--- src/rtl/ss_scan_ctrl.sv ---
// Snake-game score keeper: 4-digit BCD counter with saturation at 9999
// and a time-multiplexed digit scanner for the seven-segment display.
module ss_scan_ctrl #(
    parameter int         REFRESH_DIV = 100000,
    parameter bit         BLANK_LZ    = 1'b1,
    parameter logic [3:0] DP_MASK     = 4'b0000
) (
    input  logic        clk,
    input  logic        rst,
    input  logic        score_inc,
    input  logic        score_clr,
    input  logic        hold,
    output logic [3:0]  an,
    output logic [3:0]  digit_val,
    output logic        dp_sel,
    output logic        score_max,
    output logic [15:0] score_bcd
);

    localparam int CW = (REFRESH_DIV > 2) ? $clog2(REFRESH_DIV) : 1;
    localparam logic [CW-1:0] TERM = CW'(REFRESH_DIV - 1);

    logic [CW-1:0] refCnt;
    logic [1:0]    idx;
    logic [15:0]   score;
    logic [15:0]   scoreNext;
    logic          carry;
    logic [3:0]    curDigit;
    logic          blanked;
    logic [3:0]    anNext;
    logic          dpNext;

    always_comb begin
        scoreNext = score;
        carry     = 1'b0;
        if (score_clr) begin
            scoreNext = '0;
        end else if (score_inc && !hold && score != 16'h9999) begin
            // ripple the decimal carry through all digits in one cycle
            carry = 1'b1;
            for (int k = 0; k < 4; k++) begin
                if (carry) begin
                    if (score[4*k +: 4] == 4'd9) begin
                        scoreNext[4*k +: 4] = 4'd0;
                    end else begin
                        scoreNext[4*k +: 4] = score[4*k +: 4] + 4'd1;
                        carry = 1'b0;
                    end
                end
            end
        end
    end

    always_comb begin
        curDigit = score[3:0];
        blanked  = 1'b0;
        unique case (idx)
            2'd0: begin
                curDigit = score[3:0];
                blanked  = 1'b0;
            end
            2'd1: begin
                curDigit = score[7:4];
                blanked  = BLANK_LZ && (score[15:4] == 12'h000);
            end
            2'd2: begin
                curDigit = score[11:8];
                blanked  = BLANK_LZ && (score[15:8] == 8'h00);
            end
            2'd3: begin
                curDigit = score[15:12];
                blanked  = BLANK_LZ && (score[15:12] == 4'h0);
            end
        endcase
        anNext = blanked ? 4'b1111 : ~(4'b0001 << idx);
        dpNext = blanked ? 1'b1 : ~DP_MASK[idx];
    end

    always_ff @(posedge clk) begin
        if (rst) begin
            score     <= '0;
            score_max <= 1'b0;
        end else begin
            score     <= scoreNext;
            score_max <= (scoreNext == 16'h9999);
        end
    end

    always_ff @(posedge clk) begin
        if (rst) begin
            refCnt <= '0;
            idx    <= 2'd0;
        end else if (refCnt == TERM) begin
            refCnt <= '0;
            idx    <= idx + 2'd1;
        end else begin
            refCnt <= refCnt + CW'(1);
        end
    end

    // outputs are registered so an never shows two low bits mid-transition
    always_ff @(posedge clk) begin
        if (rst) begin
            an        <= 4'b1111;
            digit_val <= 4'd0;
            dp_sel    <= 1'b1;
        end else begin
            an        <= anNext;
            digit_val <= curDigit;
            dp_sel    <= dpNext;
        end
    end

    assign score_bcd = score;

endmodule

--- config.mk ---
export PLATFORM = ihp-sg13g2
export DESIGN_NAME = ss_scan_ctrl
export DESIGN_NICKNAME = d
export VERILOG_FILES = /design/src/rtl/ss_scan_ctrl.sv
export SDC_FILE = /design/constraint.sdc
export NUM_CORES = 1
export LEC_CHECK = 0
export BUFFER_PORTS_ARGS = -buffer_cell sg13g2_buf_4
export CAP_MARGIN = 10
export CORE_MARGIN = 25
export CORE_UTILIZATION = 25
export CTS_CLUSTER_SIZE = 6
export DETAILED_ROUTE_END_ITERATION = 10
export GPL_TIMING_DRIVEN = 0
export PLACE_DENSITY_LB_ADDON = 0.3
export SETUP_SLACK_MARGIN = 0.05
export SYNTH_ARGS = -nofsm -noshare
export SYNTH_HDL_FRONTEND = slang
export SYNTH_SLANG_ARGS = --single-unit
--- constraint.sdc ---
create_clock -name clk -period 3.2 [get_ports clk]
set_input_delay 0.64 -clock clk [delete_from_list [all_inputs] [get_ports clk]]
set_output_delay 0.64 -clock clk [all_outputs]
set_load 0.02 [all_outputs]
--- ihp-sg13g2_excerpts/config.mk ---
# From ihp-sg13g2/config.mk (excerpt)
# The design's config.mk overrides what is set with ?=.
export DONT_USE_CELLS += \
sg13g2_lgcp_1 \
sg13g2_sighold \
sg13g2_slgcp_1 \
sg13g2_dfrbp_2
export IO_PLACER_V ?= Metal2
export IO_PLACER_H ?= Metal3
export CORE_MARGIN ?= 17.5
export PLACE_DENSITY ?= 0.65
export MIN_ROUTING_LAYER    ?= Metal2
export MAX_ROUTING_LAYER    ?= Metal5
--- ihp-sg13g2_excerpts/tech.lef ---
# From ihp-sg13g2/lef/sg13g2_tech.lef (excerpt)
LAYER Metal1
  TYPE ROUTING ;
  DIRECTION HORIZONTAL ;
  PITCH 0.42 ;
  WIDTH 0.16 ;
END Metal1
LAYER Metal2
  TYPE ROUTING ;
  DIRECTION VERTICAL ;
  PITCH 0.48 ;
  WIDTH 0.20 ;
END Metal2
LAYER Metal3
  TYPE ROUTING ;
  DIRECTION HORIZONTAL ;
  PITCH 0.42 ;
  WIDTH 0.20 ;
END Metal3
LAYER Metal4
  TYPE ROUTING ;
  DIRECTION VERTICAL ;
  PITCH 0.48 ;
  WIDTH 0.20 ;
END Metal4
LAYER Metal5
  TYPE ROUTING ;
  DIRECTION HORIZONTAL ;
  PITCH 0.42 ;
  WIDTH 0.20 ;
END Metal5
# From ihp-sg13g2/lef/sg13g2_stdcell.lef (excerpt)
SITE CoreSite
  CLASS CORE ;
  SIZE 0.48 BY 3.78 ;
END CoreSite
--- ihp-sg13g2_excerpts/setRC.tcl ---
# From ihp-sg13g2/setRC.tcl (excerpt)
# Resistance in kohm and capacitance in pF, per um of wire. Final timing uses extracted values instead.
set_layer_rc -layer Metal2 -resistance 2.53519E-03 -capacitance 1.69121E-04
set_layer_rc -layer Metal3 -resistance 1.54329E-03 -capacitance 1.82832E-04
set_layer_rc -layer Metal4 -resistance 6.31424E-04 -capacitance 1.66454E-04
set_layer_rc -layer Metal5 -resistance 6.84051E-04 -capacitance 8.57431E-05
set_wire_rc -signal -resistance 2.07259E-03 -capacitance 1.73072E-04
set_wire_rc -clock -resistance 2.48603E-03 -capacitance 1.44812E-04
--- ihp-sg13g2_excerpts/cells.lib ---
/* An excerpt, not the whole library; the values are those that the flow read. Cells: for some kinds
   of gate, the type with the most total area after synthesis of run 1. Some cells of the worst
   setup path after synthesis of run 1 are included. Delay tables are given for some arcs of that
   path. Where several tables fit an arc's edges, the slowest sets its delay; tables that set no
   delay on this path are left out. Everything else is left out. */
/* ihp-sg13g2/lib/sg13g2_stdcell_typ_1p20V_25C.lib */
library (sg13g2_stdcell_typ_1p20V_25C) {
  delay_model : table_lookup;
  capacitive_load_unit (1,pf);
  leakage_power_unit : "1pW";
  time_unit : "1ns";
  voltage_unit : "1V";
  nom_temperature : 25;
  nom_voltage : 1.2;
  operating_conditions (sg13g2_stdcell_typ_1p20V_25C) {
    process : 1;
    temperature : 25;
    voltage : 1.2;
  }
  lu_table_template (TIMING_DELAY_7x7ds1) {
    variable_1 : input_net_transition;
    variable_2 : total_output_net_capacitance;
  }
  cell (sg13g2_a21o_1) {
    area : 12.7008;
    pin (X) {
      direction : "output";
      function : "((A1*A2)+B1)";
      timing () {
        related_pin : "A1";
        timing_sense : positive_unate;
        timing_type : combinational;
        when : "!B1";
        cell_rise (TIMING_DELAY_7x7ds1) {
          index_1 ("0.0186, 0.0966, 0.174, 0.3294, 0.6408, 1.263, 2.5074");
          index_2 ("0.001, 0.0234, 0.039, 0.0648, 0.108, 0.18, 0.3");
          values ( \
            "0.0807687, 0.15146, 0.195473, 0.267231, 0.386899, 0.586296, 0.918436", \
            "0.116643, 0.187459, 0.231451, 0.303439, 0.423359, 0.623019, 0.954578", \
            "0.142067, 0.214006, 0.258032, 0.330026, 0.450148, 0.649615, 0.981533", \
            "0.179515, 0.252822, 0.297045, 0.368987, 0.488854, 0.688005, 1.02054", \
            "0.23237, 0.310828, 0.354629, 0.426105, 0.545922, 0.745166, 1.07728", \
            "0.304206, 0.395567, 0.439475, 0.510596, 0.629839, 0.829268, 1.1608", \
            "0.396364, 0.507762, 0.554141, 0.625639, 0.74573, 0.944857, 1.27636" \
          );
        }
      }
    }
    pin (A1) {
      direction : "input";
      capacitance : 0.00271758;
    }
    pin (A2) {
      direction : "input";
      capacitance : 0.00280734;
    }
    pin (B1) {
      direction : "input";
      capacitance : 0.00263163;
    }
  }
  cell (sg13g2_dfrbpq_1) {
    area : 48.9888;
    cell_leakage_power : 510.516;
    pin (Q) {
      direction : "output";
      function : "IQ";
    }
    pin (CLK) {
      direction : "input";
      capacitance : 0.00276968;
    }
    pin (D) {
      direction : "input";
      capacitance : 0.00141962;
    }
    pin (RESET_B) {
      direction : "input";
      capacitance : 0.00508666;
    }
    ff (IQ,IQN) {
      clear : "RESET_B'";
      clocked_on : "CLK";
      next_state : "D";
    }
  }
  cell (sg13g2_mux4_1) {
    area : 38.1024;
    cell_leakage_power : 464.975;
    pin (X) {
      direction : "output";
      function : "(A0*(!S0*!S1))+(A1*(S0*!S1))+(A2*(!S0*S1))+(A3*(S0*S1))";
    }
    pin (A0) {
      direction : "input";
      capacitance : 0.0027824;
    }
    pin (A1) {
      direction : "input";
      capacitance : 0.00275974;
    }
    pin (A2) {
      direction : "input";
      capacitance : 0.00278105;
    }
    pin (A3) {
      direction : "input";
      capacitance : 0.00284281;
    }
    pin (S0) {
      direction : "input";
      capacitance : 0.00824878;
    }
    pin (S1) {
      direction : "input";
      capacitance : 0.00501805;
    }
  }
  cell (sg13g2_nand4_1) {
    area : 10.8864;
    pin (Y) {
      direction : "output";
      function : "!(A*B*C*D)";
      timing () {
        related_pin : "D";
        timing_sense : negative_unate;
        timing_type : combinational;
        cell_fall (TIMING_DELAY_7x7ds1) {
          index_1 ("0.0186, 0.0966, 0.174, 0.3294, 0.6408, 1.263, 2.5074");
          index_2 ("0.001, 0.0234, 0.039, 0.0648, 0.108, 0.18, 0.3");
          values ( \
            "0.0829563, 0.26089, 0.383439, 0.585524, 0.924268, 1.4886, 2.429", \
            "0.108794, 0.289985, 0.412895, 0.615797, 0.954387, 1.51909, 2.45905", \
            "0.1265, 0.313436, 0.436884, 0.639755, 0.978807, 1.54337, 2.48389", \
            "0.15249, 0.354015, 0.480567, 0.684932, 1.02435, 1.58912, 2.53059", \
            "0.187634, 0.422377, 0.557601, 0.77073, 1.11463, 1.68012, 2.62139", \
            "0.228723, 0.531543, 0.685669, 0.918641, 1.28188, 1.86062, 2.80524", \
            "0.284925, 0.693449, 0.885356, 1.15815, 1.56272, 2.18255, 3.1595" \
          );
        }
      }
    }
    pin (A) {
      direction : "input";
      capacitance : 0.00287103;
    }
    pin (B) {
      direction : "input";
      capacitance : 0.00301034;
    }
    pin (C) {
      direction : "input";
      capacitance : 0.00302907;
    }
    pin (D) {
      direction : "input";
      capacitance : 0.00299934;
    }
  }
  cell (sg13g2_nor2_1) {
    area : 7.2576;
    cell_leakage_power : 82.9235;
    pin (Y) {
      direction : "output";
      function : "!(A+B)";
    }
    pin (A) {
      direction : "input";
      capacitance : 0.00304068;
    }
    pin (B) {
      direction : "input";
      capacitance : 0.00291906;
    }
  }
  cell (sg13g2_nor4_2) {
    area : 21.7728;
    pin (Y) {
      direction : "output";
      function : "!(A+B+C+D)";
      timing () {
        related_pin : "D";
        timing_sense : negative_unate;
        timing_type : combinational;
        cell_rise (TIMING_DELAY_7x7ds1) {
          index_1 ("0.0186, 0.0966, 0.174, 0.3294, 0.6408, 1.263, 2.5074");
          index_2 ("0.001, 0.0468, 0.078, 0.1296, 0.216, 0.36, 0.6");
          values ( \
            "0.0622659, 0.339914, 0.524625, 0.829638, 1.33947, 2.18925, 3.60652", \
            "0.0865372, 0.365531, 0.550956, 0.856861, 1.36738, 2.21835, 3.6346", \
            "0.10441, 0.392836, 0.578081, 0.88404, 1.39485, 2.24543, 3.66182", \
            "0.129409, 0.45039, 0.636735, 0.941819, 1.453, 2.30386, 3.72115", \
            "0.166101, 0.55329, 0.753328, 1.06395, 1.57442, 2.42375, 3.84058", \
            "0.220015, 0.705173, 0.942359, 1.28658, 1.81679, 2.66525, 4.07752", \
            "0.301002, 0.919793, 1.21571, 1.63282, 2.23821, 3.14494, 4.57077" \
          );
        }
      }
    }
    pin (A) {
      direction : "input";
      capacitance : 0.00575888;
    }
    pin (B) {
      direction : "input";
      capacitance : 0.00571716;
    }
    pin (C) {
      direction : "input";
      capacitance : 0.00567206;
    }
    pin (D) {
      direction : "input";
      capacitance : 0.00553397;
    }
  }
  cell (sg13g2_xor2_1) {
    area : 14.5152;
    cell_leakage_power : 184.817;
    pin (X) {
      direction : "output";
      function : "(A^B)";
    }
    pin (A) {
      direction : "input";
      capacitance : 0.00574527;
    }
    pin (B) {
      direction : "input";
      capacitance : 0.00513561;
    }
  }
}
# Use of the excerpt's cells after synthesis of run 1
[synth_cells_by_type] lib_cell="dfrbpq_1" n=44 total_area_um2=2155.5
[synth_cells_by_type] lib_cell="nor2_1" n=39 total_area_um2=283.0
[synth_cells_by_type] lib_cell="xor2_1" n=17 total_area_um2=246.8
[synth_cells_by_type] lib_cell="mux4_1" n=4 total_area_um2=152.4
[synth_cells_by_type] lib_cell="nand4_1" n=11 total_area_um2=119.8
[synth_cells_by_type] lib_cell="nor4_2" n=3 total_area_um2=65.3
[synth_cells_by_type] lib_cell="a21o_1" n=2 total_area_um2=25.4
[synth_cells_by_type] lib_cell="other types (25)" n=117 total_area_um2=1137.6
[synth_cells_by_type] lib_cell="all cells" n=237 total_area_um2=4185.8

# Slew, load and delay along the worst setup path after synthesis of run 1
# OpenSTA, ideal clock, no wires.
[synth_path_start] kind="input to register" input_arrival_ns=0.6400
[synth_arcs] lib_cell="nor2b_2" arc="B_N -> Y" edges="rise -> rise" input_slew_ns=0.0000 fanout=5 output_load_pF=0.0160 arc_delay_ns=0.1138
[synth_arcs] lib_cell="nand4_1" arc="D -> Y" edges="rise -> fall" input_slew_ns=0.0835 fanout=4 output_load_pF=0.0173 arc_delay_ns=0.2356
[synth_arcs] lib_cell="nor4_2" arc="C -> Y" edges="fall -> rise" input_slew_ns=0.2320 fanout=5 output_load_pF=0.0143 arc_delay_ns=0.2252
[synth_arcs] lib_cell="a21o_1" arc="A1 -> X" edges="rise -> rise" input_slew_ns=0.1984 fanout=1 output_load_pF=0.0031 arc_delay_ns=0.1547
[synth_arcs] lib_cell="nand3_1" arc="C -> Y" edges="rise -> fall" input_slew_ns=0.0336 fanout=1 output_load_pF=0.0054 arc_delay_ns=0.0886
[synth_arcs] lib_cell="nor4_2" arc="D -> Y" edges="fall -> rise" input_slew_ns=0.0794 fanout=1 output_load_pF=0.0014 arc_delay_ns=0.0837
[synth_path_end] arrival_time_ns=1.5416 t_required_ns=3.0645 setup_slack_ns=1.5228

==> flow_summary.json, run 1 <==
{
  "hold_path.class": "flip-flop to flip-flop",
  "ys_seq_elements": 44,
  "layout_min_cycle_time_ns": 1.75,
  "ir_worst_vdd_uv": 2860,
  "n_antenna_cell": 0,
  "worst_path_max_delay_cell": "nand4_1",
  "crit_cells": 7,
  "timing_hold_violations_final": 0,
  "clk_transition_reported_paths_ns": 0.04,
  "grt_start_max_net_pins": 9,
  "grt_setup_unrepaired": "no",
  "grt_antenna_before_repair": 0,
  "drv.max_cap_violation_count": 0,
  "vias": 1801,
  "first_pass_grt_wire_length_um": 11900,
  "grt_pass1_vias": 1845,
  "final.setup.worst_slack_ns": 1.45,
  "cp_cell_sequence": "buf_4, nor2b_2, nand4_1, nor4_2, a21o_1, nand3_1, nor4_2",
  "layout-drive-gt1-share": 0.141,
  "grt_util_all_layers": 0.0338,
  "synth_area_um2": 4190,
  "wl_per_instance_um": 22.6,
  "die_height_um": 179,
  "place.detailed.instances": 320,
  "max_fanout_violation_count": 0,
  "cts_inserted_buffers": 9,
  "dp_hpwl_um": 5930,
  "drcViolationCount": 0,
  "drt_wl_total_um": 7540,
  "globalplace.congestion": 0.468,
  "h-tree-depth": 3,
  "core-area_um2": 16000,
  "clk-insertion-delay-late_ns": 0.23,
  "yosysWarnings": 1,
  "setup_tns_after_final_layout_ns": 0,
  "cells_taking_the_most_area_after_synthesis": "dfrbpq_1 (51%), nor2_1 (6.8%), xor2_1 (5.9%)",
  "p_leak_nw": 696,
  "die-area_um2": 32200,
  "postSynthCellCount": 237,
  "timing.critical_path.slowest_cell_delay_ns": 0.30,
  "critical_path.startpoint_type": "input port",
  "firstDrtPassIters": 4,
  "flow.area_growth_from_synthesis_pct": 23.1,
  "route.detailed.vias_per_inst": 5.41,
  "taps": 0,
  "core.rowCount": 33,
  "maxClockFrequency_ghz": 0.571,
  "synth.lib_cells_used.distinct": 32,
  "boundaryPins": 31,
  "final_min_period_over_clock_period": 0.547,
  "hold_path_depth": 1,
  "cts.hold.buffers_added": 0,
  "r2r_setup_slack_ns": 1.53,
  "timing.reg2reg.worst_path_depth": 8,
  "critical_path.top_delay_family": "simple AND/OR/NAND/NOR gates",
  "metal3_wirelength_um": 3470,
  "hold-worst-slack_ns": 0.320,
  "design.final.nets": 336,
  "detailedRoute.firstIterationViolations": 104,
  "max_slew_margin": 0.888,
  "ctsResizeCount": 0,
  "setup_violations": 0,
  "ant_nets": 0,
  "top_layer_used": "Metal4",
  "layout.cells.non_filler": 333,
  "worst_pin_slew_ns": 0.282,
  "criticalPathCategory": "input port to flip-flop",
  "cpMostUsedCell": "nor4_2",
  "drv_slew": 0,
  "postCtsSetupBuffers": 0,
  "dp_slack_ns": 1.19,
  "critical_path_required_ns": 3.29,
  "synth_sequential_area_ratio": 0.515,
  "wl_metal2_um": 3930,
  "worst_ep_arrival_time_ns": 1.84,
  "synth.avg_cell_area_um2": 17.7,
  "yosys.area.top_type_share": 0.515,
  "worst_clock_skew_ns": 0.00572,
  "clock_path_buffers": 2,
  "clock_tree.root_cell": "buf_4",
  "cts.sinks": 44,
  "numPortBuffers": 29,
  "overflow": 0,
  "yosysTopAreaCell": "dfrbpq_1",
  "chipWidth_um": 179,
  "metal4_wirelength_um": 139,
  "power-per-cell-area_nw_per_um2": 195,
  "critPathBufInv": 1,
  "run_status": "complete, no violations",
  "tritoncts": "done",
  "critPathMaxFanout": 5,
  "critical_path.endpoint_type": "flip-flop",
  "initial_core_util": 0.261
}
final timing paths:
check | from | end
worst max-delay path | score_inc | score_max
worst min-delay path | refCnt[0] | refCnt[0]
worst max register to register | score_bcd[10] | score_max
worst min register to register | refCnt[0] | refCnt[0]
synthesized netlist by cell type, drive strengths merged:
| cell | number |
|---|---|
| dfrbpq | 44 |
| nor2 | 41 |
| xor2 | 17 |
| nand2 | 15 |
| buf | 12 |
| nand3 | 12 |
| nand4 | 11 |
| and2 | 9 |
| nor4 | 9 |
| xnor2 | 9 |
| a21oi | 8 |
| inv | 7 |
| nor3 | 6 |
| or2 | 6 |
| and4 | 4 |
| mux4 | 4 |
| nand2b | 4 |
| nor2b | 4 |
| o21ai | 4 |
| mux2 | 3 |
| a21o | 2 |
| a221oi | 2 |
| a22oi | 1 |
| and3 | 1 |
| nand3b | 1 |
| tiehi | 1 |
worst register-to-register path, delay by kind of cell (launching register included):
family	cells	stage delay (ns)
buffers and inverters	2	0.21
AO/OA/AOI/OAI	1	0.20
flip-flops	1	0.19
AND/OR/NAND/NOR	5	0.93
placed cells by master (no fill, tap or decap):
master and instances:
a21o_1 2, a21oi_1 8, a221oi_1 2, a22oi_1 1, and2_1 9, and3_1 1
and4_1 4, buf_1 20, buf_2 1, buf_4 39, dfrbpq_1 44, inv_1 11
mux2_1 3, mux4_1 4, nand2_1 15, nand2b_1 4, nand3_1 12, nand3b_1 1
nand4_1 11, nor2_1 39, nor2_2 2, nor2b_1 3, nor2b_2 1, nor3_1 5
nor3_2 1, nor4_1 6, nor4_2 3, o21ai_1 4, or2_1 6, tiehi 45
xnor2_1 9, xor2_1 17
area by class of cell:
| cell class | instances | area, µm² |
|---|---|---|
| flip-flops and latches | 44 | 2160 |
| multi-input cells | 173 | 1890 |
| plain buffers | 12 | 96.2 |
| tie cells | 45 | 327 |
| inverters | 7 | 38.1 |
| repair buffers | 39 | 494 |
| fillers | 1071 | 10900 |
| clock buffers | 9 | 131 |
| clock inverters | 4 | 21.8 |
through the flow:
stage	util	area, µm²	total power [W]
floorplan	-	4510	0.000768
global placement	0.307	4930	0.000777
detailed placement	0.312	5000	0.000779
CTS	0.321	5150	0.00101
global route	0.321	5150	0.00104
finish	0.321	5150	0.00100
report_power, final:
part / internal [W] / total (W) / switching (W)
sequential: 0.000741 / 0.000743 / 0.00000263
clock: 0.000107 / 0.000233 / 0.000125
combinational: 0.00000863 / 0.0000258 / 0.0000171
total: 0.000856 / 0.00100 / 0.000145
cell families (layout without fill, tap and decap cells):
| group | count (synthesis) | after routing | share of synthesized area |
|---|---|---|---|
| and+or+nand+nor | 123 | 123 | 0.270 |
| muxes | 7 | 7 | 0.0494 |
| DFF | 44 | 44 | 0.515 |
| other | 1 | 45 | 0.00173 |
| buffers and inverters | 19 | 71 | 0.0321 |
| xor gates and xnor gates | 26 | 26 | 0.0902 |
| AOI/OAI and AO/OA | 17 | 17 | 0.0416 |
registers in the layout (all words and copies together), names as in the netlist:
signal / cells
score_bcd: 16
score_max: 1
an: 4
digit_val: 4
refCnt: 17
idx: 2
metal layers:
layer | global-route usage | up-vias
Metal5 | 0 | -
Metal3 | 0.0547 | 27
Metal2 | 0.0831 | 778
Metal1 | - | 996
Metal4 | 0.000709 | 0
No activity file was read; power rests on OpenSTA's default activity.
==> run 2, diff against run 1 <==
- ABC_AREA: default -> 1
- clock period: 3.2 -> 1.79 ns (I/O delays scaled with it)
==> run 2 against run 1 <==
  * Critical path depth increased by 4
  * Die area up 0.37%
  * Wire length grew 11%
  * Count of clock-buffer cells in the layout is the same
  * Global-route usage grew 0.31 points
  * Synthesized cell count is 27% higher
  * Clock skew increased by 0.0021 ns
  * Cell area rose by 1.0%
  * Flip-flop and latch count unchanged
  * Critical path type is now flip-flop to flip-flop
==> flow_summary.json, run 2 <==
{
  "setup_violations": 0,
  "grt_util_all_layers": 0.0370,
  "clk_transition_reported_paths_ns": 0.05,
  "critPathLaunch": "refCnt[0]",
  "synth.lib_cells_used.distinct": 21,
  "drv.max_cap_violation_count": 0,
  "commonest_cells_after_routing_fill_and_taps_aside": "nor2_1 (58), nand2_1 (49), tiehi (45)",
  "net-switching-power_w": 0.000266,
  "timing.critical_path.slowest_cell_delay_ns": 0.21,
  "cells_taking_the_most_area_after_synthesis": "dfrbpq_1 (51%), nor2_1 (11%), nand2_1 (8.6%)",
  "filler_cell_count": 1105,
  "vias": 2094,
  "synth.avg_cell_area_um2": 14.0,
  "synth_area_um2": 4210,
  "ant_nets": 0,
  "drcViolationCount": 0,
  "criticalPathCategory": "flip-flop to flip-flop",
  "cp_cell_sequence": "nand2_2, nor2b_2, nand2_2, nor2b_2, nand3_1, nor3_2, nand4_1, nor3_2, and2_1, nor2_2, nor2_2",
  "n_antenna_cell": 0,
  "drt_wl_total_um": 8400,
  "setup_tns_after_final_layout_ns": 0,
  "drv_slew": 0,
  "top_register": "refCnt",
  "worst_pin_slew_ns": 0.281,
  "layout-drive-gt1-share": 0.154,
  "core-area_um2": 16100,
  "power-per-cell-area_nw_per_um2": 345,
  "largest_register_ffs": 17,
  "synth_sequential_area_ratio": 0.512,
  "route.detailed.vias_per_inst": 5.29,
  "clock_path_buffers": 2,
  "worst_r2r_endpoint": "refCnt[16]",
  "wl_per_instance_um": 21.2,
  "run_status": "complete, no violations",
  "maxClockFrequency_ghz": 0.647,
  "die_height_um": 180,
  "hold_path.class": "input port to flip-flop",
  "yosys.area.top_type_share": 0.512,
  "power_frac_seq": 0.739,
  "layout_min_cycle_time_ns": 1.55,
  "final_min_period_over_clock_period": 0.864,
  "critical_path.startpoint_type": "flip-flop",
  "final_common_cell": "nor2_1",
  "max_fanout_violation_count": 0,
  "worst_ep_arrival_time_ns": 1.66,
  "clkPwrFrac": 0.233,
  "clock_tree.root_cell": "buf_4",
  "grt_start_max_net_pins": 9,
  "p_leak_nw": 693,
  "place.detailed.instances": 377,
  "final.setup.worst_slack_ns": 0.243,
  "postSynthCellCount": 301,
  "detailedRoute.firstIterationViolations": 111,
  "dp_slack_ns": -0.0694,
  "tritoncts": "done",
  "yosysTopAreaCell": "dfrbpq_1",
  "flow.area_growth_from_synthesis_pct": 23.7,
  "grt_pass1_vias": 2058,
  "critical_path_required_ns": 1.90,
  "h-tree-depth": 3,
  "layout.cells.non_filler": 396,
  "switching_part_of_the_total_power": 0.148,
  "core.rowCount": 33,
  "first_pass_grt_wire_length_um": 13100,
  "main_flop_type_after_synthesis": "dfrbpq_1",
  "initial_core_util": 0.261,
  "worst_clock_skew_ns": 0.00779,
  "numPortBuffers": 28,
  "layout.core_utilization": 0.323,
  "endpoint": "refCnt[16]",
  "internal_power_w": 0.00153,
  "cts.hold.buffers_added": 0,
  "boundaryPins": 31,
  "worst_path_max_delay_cell": "dfrbpq_1",
  "hold_path_depth": 2,
  "chipWidth_um": 180,
  "crit_cells": 11,
  "cell_with_the_most_instances_after_synthesis": "nor2_1",
  "ir_worst_vdd_uv": 2470,
  "synth.cells.most_frequent": "nor2_1 (61), nand2_1 (50), dfrbpq_1 (44)",
  "timing.reg2reg.worst_path_depth": 11,
  "timing_hold_violations_final": 0,
  "critical_path.endpoint_type": "flip-flop",
  "critPathBufInv": 0,
  "critical_path.top_delay_family": "simple AND/OR/NAND/NOR gates",
  "grt_setup_unrepaired": "no",
  "max_slew_margin": 0.888,
  "firstDrtPassIters": 4,
  "taps": 0,
  "r2r_setup_slack_ns": 0.24,
  "ys_seq_elements": 44,
  "die-area_um2": 32300,
  "design.final.nets": 399,
  "yosysWarnings": 1,
  "cts_inserted_buffers": 9,
  "globalplace.congestion": 0.470,
  "critical_register_to_register_path_startpoint": "refCnt[0]",
  "critPathMaxFanout": 5,
  "overflow": 0,
  "cts.sinks": 44,
  "grt_antenna_before_repair": 0,
  "power_frac_comb": 0.028,
  "dp_hpwl_um": 6710,
  "clk-insertion-delay-late_ns": 0.23
}
run 2: how the worst min path moves through the flow:
stage               from        end
2_1_floorplan  refCnt[0]  refCnt[0]
3_3_place_gp   refCnt[0]  refCnt[0]
3_5_place_dp   refCnt[0]  refCnt[0]
4_1_cts              rst     idx[0]
5_1_grt              rst     idx[0]
6_report             rst     idx[0]
run 2: worst reg2reg max path, delay by kind of cell (launching register included):
kind	cells	stage delay, ns
AND/OR/NAND/NOR	11	1.23
flip-flops	1	0.21
run 2: stage by stage:
step | total power [W] | instance area [µm²] | hold WS, ns
floorplan | 0.00137 | 4530 | 0.259
global placement | 0.00139 | 4930 | 0.276
detailed placement | 0.00139 | 4960 | 0.284
CTS | 0.00182 | 5150 | 0.261
global route | 0.00186 | 5200 | 0.257
finish | 0.00180 | 5200 | 0.270
run 2: routing by layer:
layer	GRT usage	wire length (µm)
Metal2	0.0912	4580
Metal3	0.0601	3640
Metal4	0	175
Metal5	0	0
run 2: layout make-up:
class                   instances  area (µm²)  share of cell area
clock inverters                 4        21.8             0.00418
repair buffers                 38         488              0.0938
multi-input cells             211        1820               0.350
tie cells                      45         327              0.0628
plain buffers                   4        29.0             0.00558
flip-flops and latches         44        2160               0.416
clock buffers                   9         131              0.0251
inverters                      41         225              0.0432
run 2: repair_timing:
| action | 4_1_cts | 5_1_grt |
|---|---|---|
| pin swaps | 1 | 2 |
| endpoints found under the setup margin | 1 | 1 |
| gates resized for setup | 3 | 8 |
| setup buffers | 2 | 4 |
run 2: cells by family after synthesis:
logic type	count (synthesis)	synth area share
and+or+nand+nor	187	0.369
buffers and inverters	45	0.0604
DFF	44	0.512
AOI/OAI and AO/OA	23	0.0530
xor gates and xnor gates	1	0.00345
other	1	0.00173
run 2: power groups by stage:
stage | combinational, W | clock [W] | sequential [W]
3_5_place_dp | 0.0000488 | 0 | 0.00134
3_3_place_gp | 0.0000465 | 0 | 0.00134
4_1_cts | 0.0000488 | 0.000441 | 0.00133
6_report | 0.0000499 | 0.000419 | 0.00133
2_1_floorplan | 0.0000301 | 0 | 0.00134
5_1_grt | 0.0000576 | 0.000473 | 0.00132
==> run 3, diff against run 2 <==
- ABC_AREA: 1 -> default
- SKIP_CTS_REPAIR_TIMING: default -> 1
==> run 3 against run 2 <==
  * Global-route usage is 0.31 points lower
  * Sequential power is essentially flat
  * Register-to-register slack about the same
  * Via count down 14%
  * Cell area shrank 0.56%
  * Critical path type unchanged
==> flow_summary.json, run 3 (synthesis gave the netlist of run 1 again) <==
{
  "n_antenna_cell": 0,
  "cts.sinks": 44,
  "holdPathEnd": "refCnt[0]",
  "filler_cell_count": 1070,
  "power-per-cell-area_nw_per_um2": 346,
  "drcViolationCount": 0,
  "worst_ep_arrival_time_ns": 1.63,
  "multiInputGateArea_um2": 1910,
  "cts_inserted_buffers": 9,
  "die-area_um2": 32200,
  "core-area_um2": 16000,
  "internal_power_w": 0.00153,
  "commonest_cells_after_routing_fill_and_taps_aside": "tiehi (45), dfrbpq_1 (44), buf_4 (39), nor2_1 (39), buf_1 (21)",
  "numPortBuffers": 29,
  "setup_violations": 0,
  "final_min_period_over_clock_period": 0.859,
  "r2r_setup_slack_ns": 0.25,
  "worst_clock_skew_ns": 0.00572,
  "p_leak_nw": 695,
  "timing.reg2reg.worst_path_depth": 9,
  "critPathMaxFanout": 8,
  "drt_wl_total_um": 7550,
  "taps": 0,
  "grt_start_max_net_pins": 9,
  "worst_pin_slew_ns": 0.319,
  "area.sequential_um2": 2160,
  "hold_path_depth": 1,
  "tritoncts": "done",
  "top_register": "refCnt",
  "max_fanout_violation_count": 0,
  "detailedRoute.firstIterationViolations": 117,
  "h-tree-depth": 3,
  "clock_path_buffers": 2,
  "core.rowCount": 33,
  "worst_r2r_endpoint": "score_max",
  "run_status": "complete, no violations",
  "globalplace.congestion": 0.468,
  "chipWidth_um": 179,
  "clock_tree.root_cell": "buf_4",
  "critical_path.endpoint_type": "flip-flop",
  "grt_util_all_layers": 0.0338,
  "net-switching-power_w": 0.000259,
  "critical_path.startpoint_type": "flip-flop",
  "vias": 1807,
  "timing_hold_violations_final": 0,
  "switching_part_of_the_total_power": 0.145,
  "first_pass_grt_wire_length_um": 11900,
  "flow.area_growth_from_synthesis_pct": 23.6,
  "layout_min_cycle_time_ns": 1.54,
  "clk_transition_reported_paths_ns": 0.04,
  "boundaryPins": 31,
  "dp_hpwl_um": 5930,
  "critical_path_required_ns": 1.88,
  "grt_antenna_before_repair": 0,
  "clkPwrFrac": 0.232,
  "route.detailed.vias_per_inst": 5.41,
  "power_frac_comb": 0.026,
  "hold_path.class": "flip-flop to flip-flop",
  "drv_slew": 0,
  "finalPower_w": 0.00179,
  "die_height_um": 179,
  "critical_register_to_register_path_startpoint": "score_bcd[11]",
  "wl_per_instance_um": 22.6,
  "design.final.nets": 337,
  "largest_register_ffs": 17,
  "ir_worst_vdd_uv": 5100,
  "grt_pass1_vias": 1845,
  "ant_nets": 0,
  "max_slew_margin": 0.873,
  "criticalPathCategory": "flip-flop to flip-flop",
  "clk-insertion-delay-late_ns": 0.23,
  "final_common_cell": "tiehi",
  "firstDrtPassIters": 4,
  "maxClockFrequency_ghz": 0.650,
  "grt_setup_unrepaired": "no",
  "drv.max_cap_violation_count": 0,
  "power_frac_seq": 0.742,
  "layout-drive-gt1-share": 0.147,
  "hold_path_startpoint": "refCnt[0]",
  "initial_core_util": 0.261,
  "overflow": 0,
  "setup_tns_after_final_layout_ns": 0
}
## run 3: power by group through the flow
stage	clock [W]	sequential [W]	combinational, W
after floorplan	0	0.00135	0.0000266
after global placement	0	0.00135	0.0000437
after detailed placement	0	0.00135	0.0000458
after CTS	0.000433	0.00133	0.0000461
after global routing	0.000471	0.00133	0.0000531
final	0.000416	0.00133	0.0000460
## run 3: worst max path at each step
stage               slack (ns)        end  cells past startpoint          start
global placement          0.06  score_max                      7      score_inc
CTS                       0.14  score_max                      8  score_bcd[10]
global route               0.1  score_max                      9  score_bcd[11]
floorplan                 0.39  score_max                      6      score_inc
finish                    0.25  score_max                      9  score_bcd[11]
detailed placement        0.07  score_max                      7      score_inc
## run 3: cell type report
class | count | area share
clock buffers | 9 | 0.0252
inverters | 7 | 0.00736
multi-input cells | 173 | 0.368
plain buffers | 12 | 0.0186
tie cells | 45 | 0.0631
repair buffers | 40 | 0.0968
flip-flops and latches | 44 | 0.417
clock inverters | 4 | 0.00421
## run 3: per-layer routing
metal   vias up  global-route usage  wire length (µm)
Metal2      782              0.0831              3920
Metal1      998                   -                 -
Metal4        0            0.000709               144
Metal3       27              0.0547              3480
Metal5        -                   0                 0
## run 3: critical path, stage by stage, from the launching register on
cell and delay (ns):
dfrbpq_1 0.19, buf_2 0.09, buf_1 0.15, nand2_1 0.13, nor4_2 0.21, buf_1 0.14, nand4_1 0.12, a21oi_1 0.14
o21ai_1 0.08, nor4_2 0.13
## run 3: through the flow
step                      instances  hold WS [ns]  utilization  cell area (µm²)  setup WS, ns
final                           334         0.320        0.322             5170         0.252
after CTS                       333         0.324        0.321             5150         0.135
after floorplan                 281         0.281            -             4510         0.395
after detailed placement        320         0.311        0.312             5000        0.0656
after global placement          310         0.304        0.307             4930        0.0556
after global routing            334         0.349        0.322             5170        0.0962
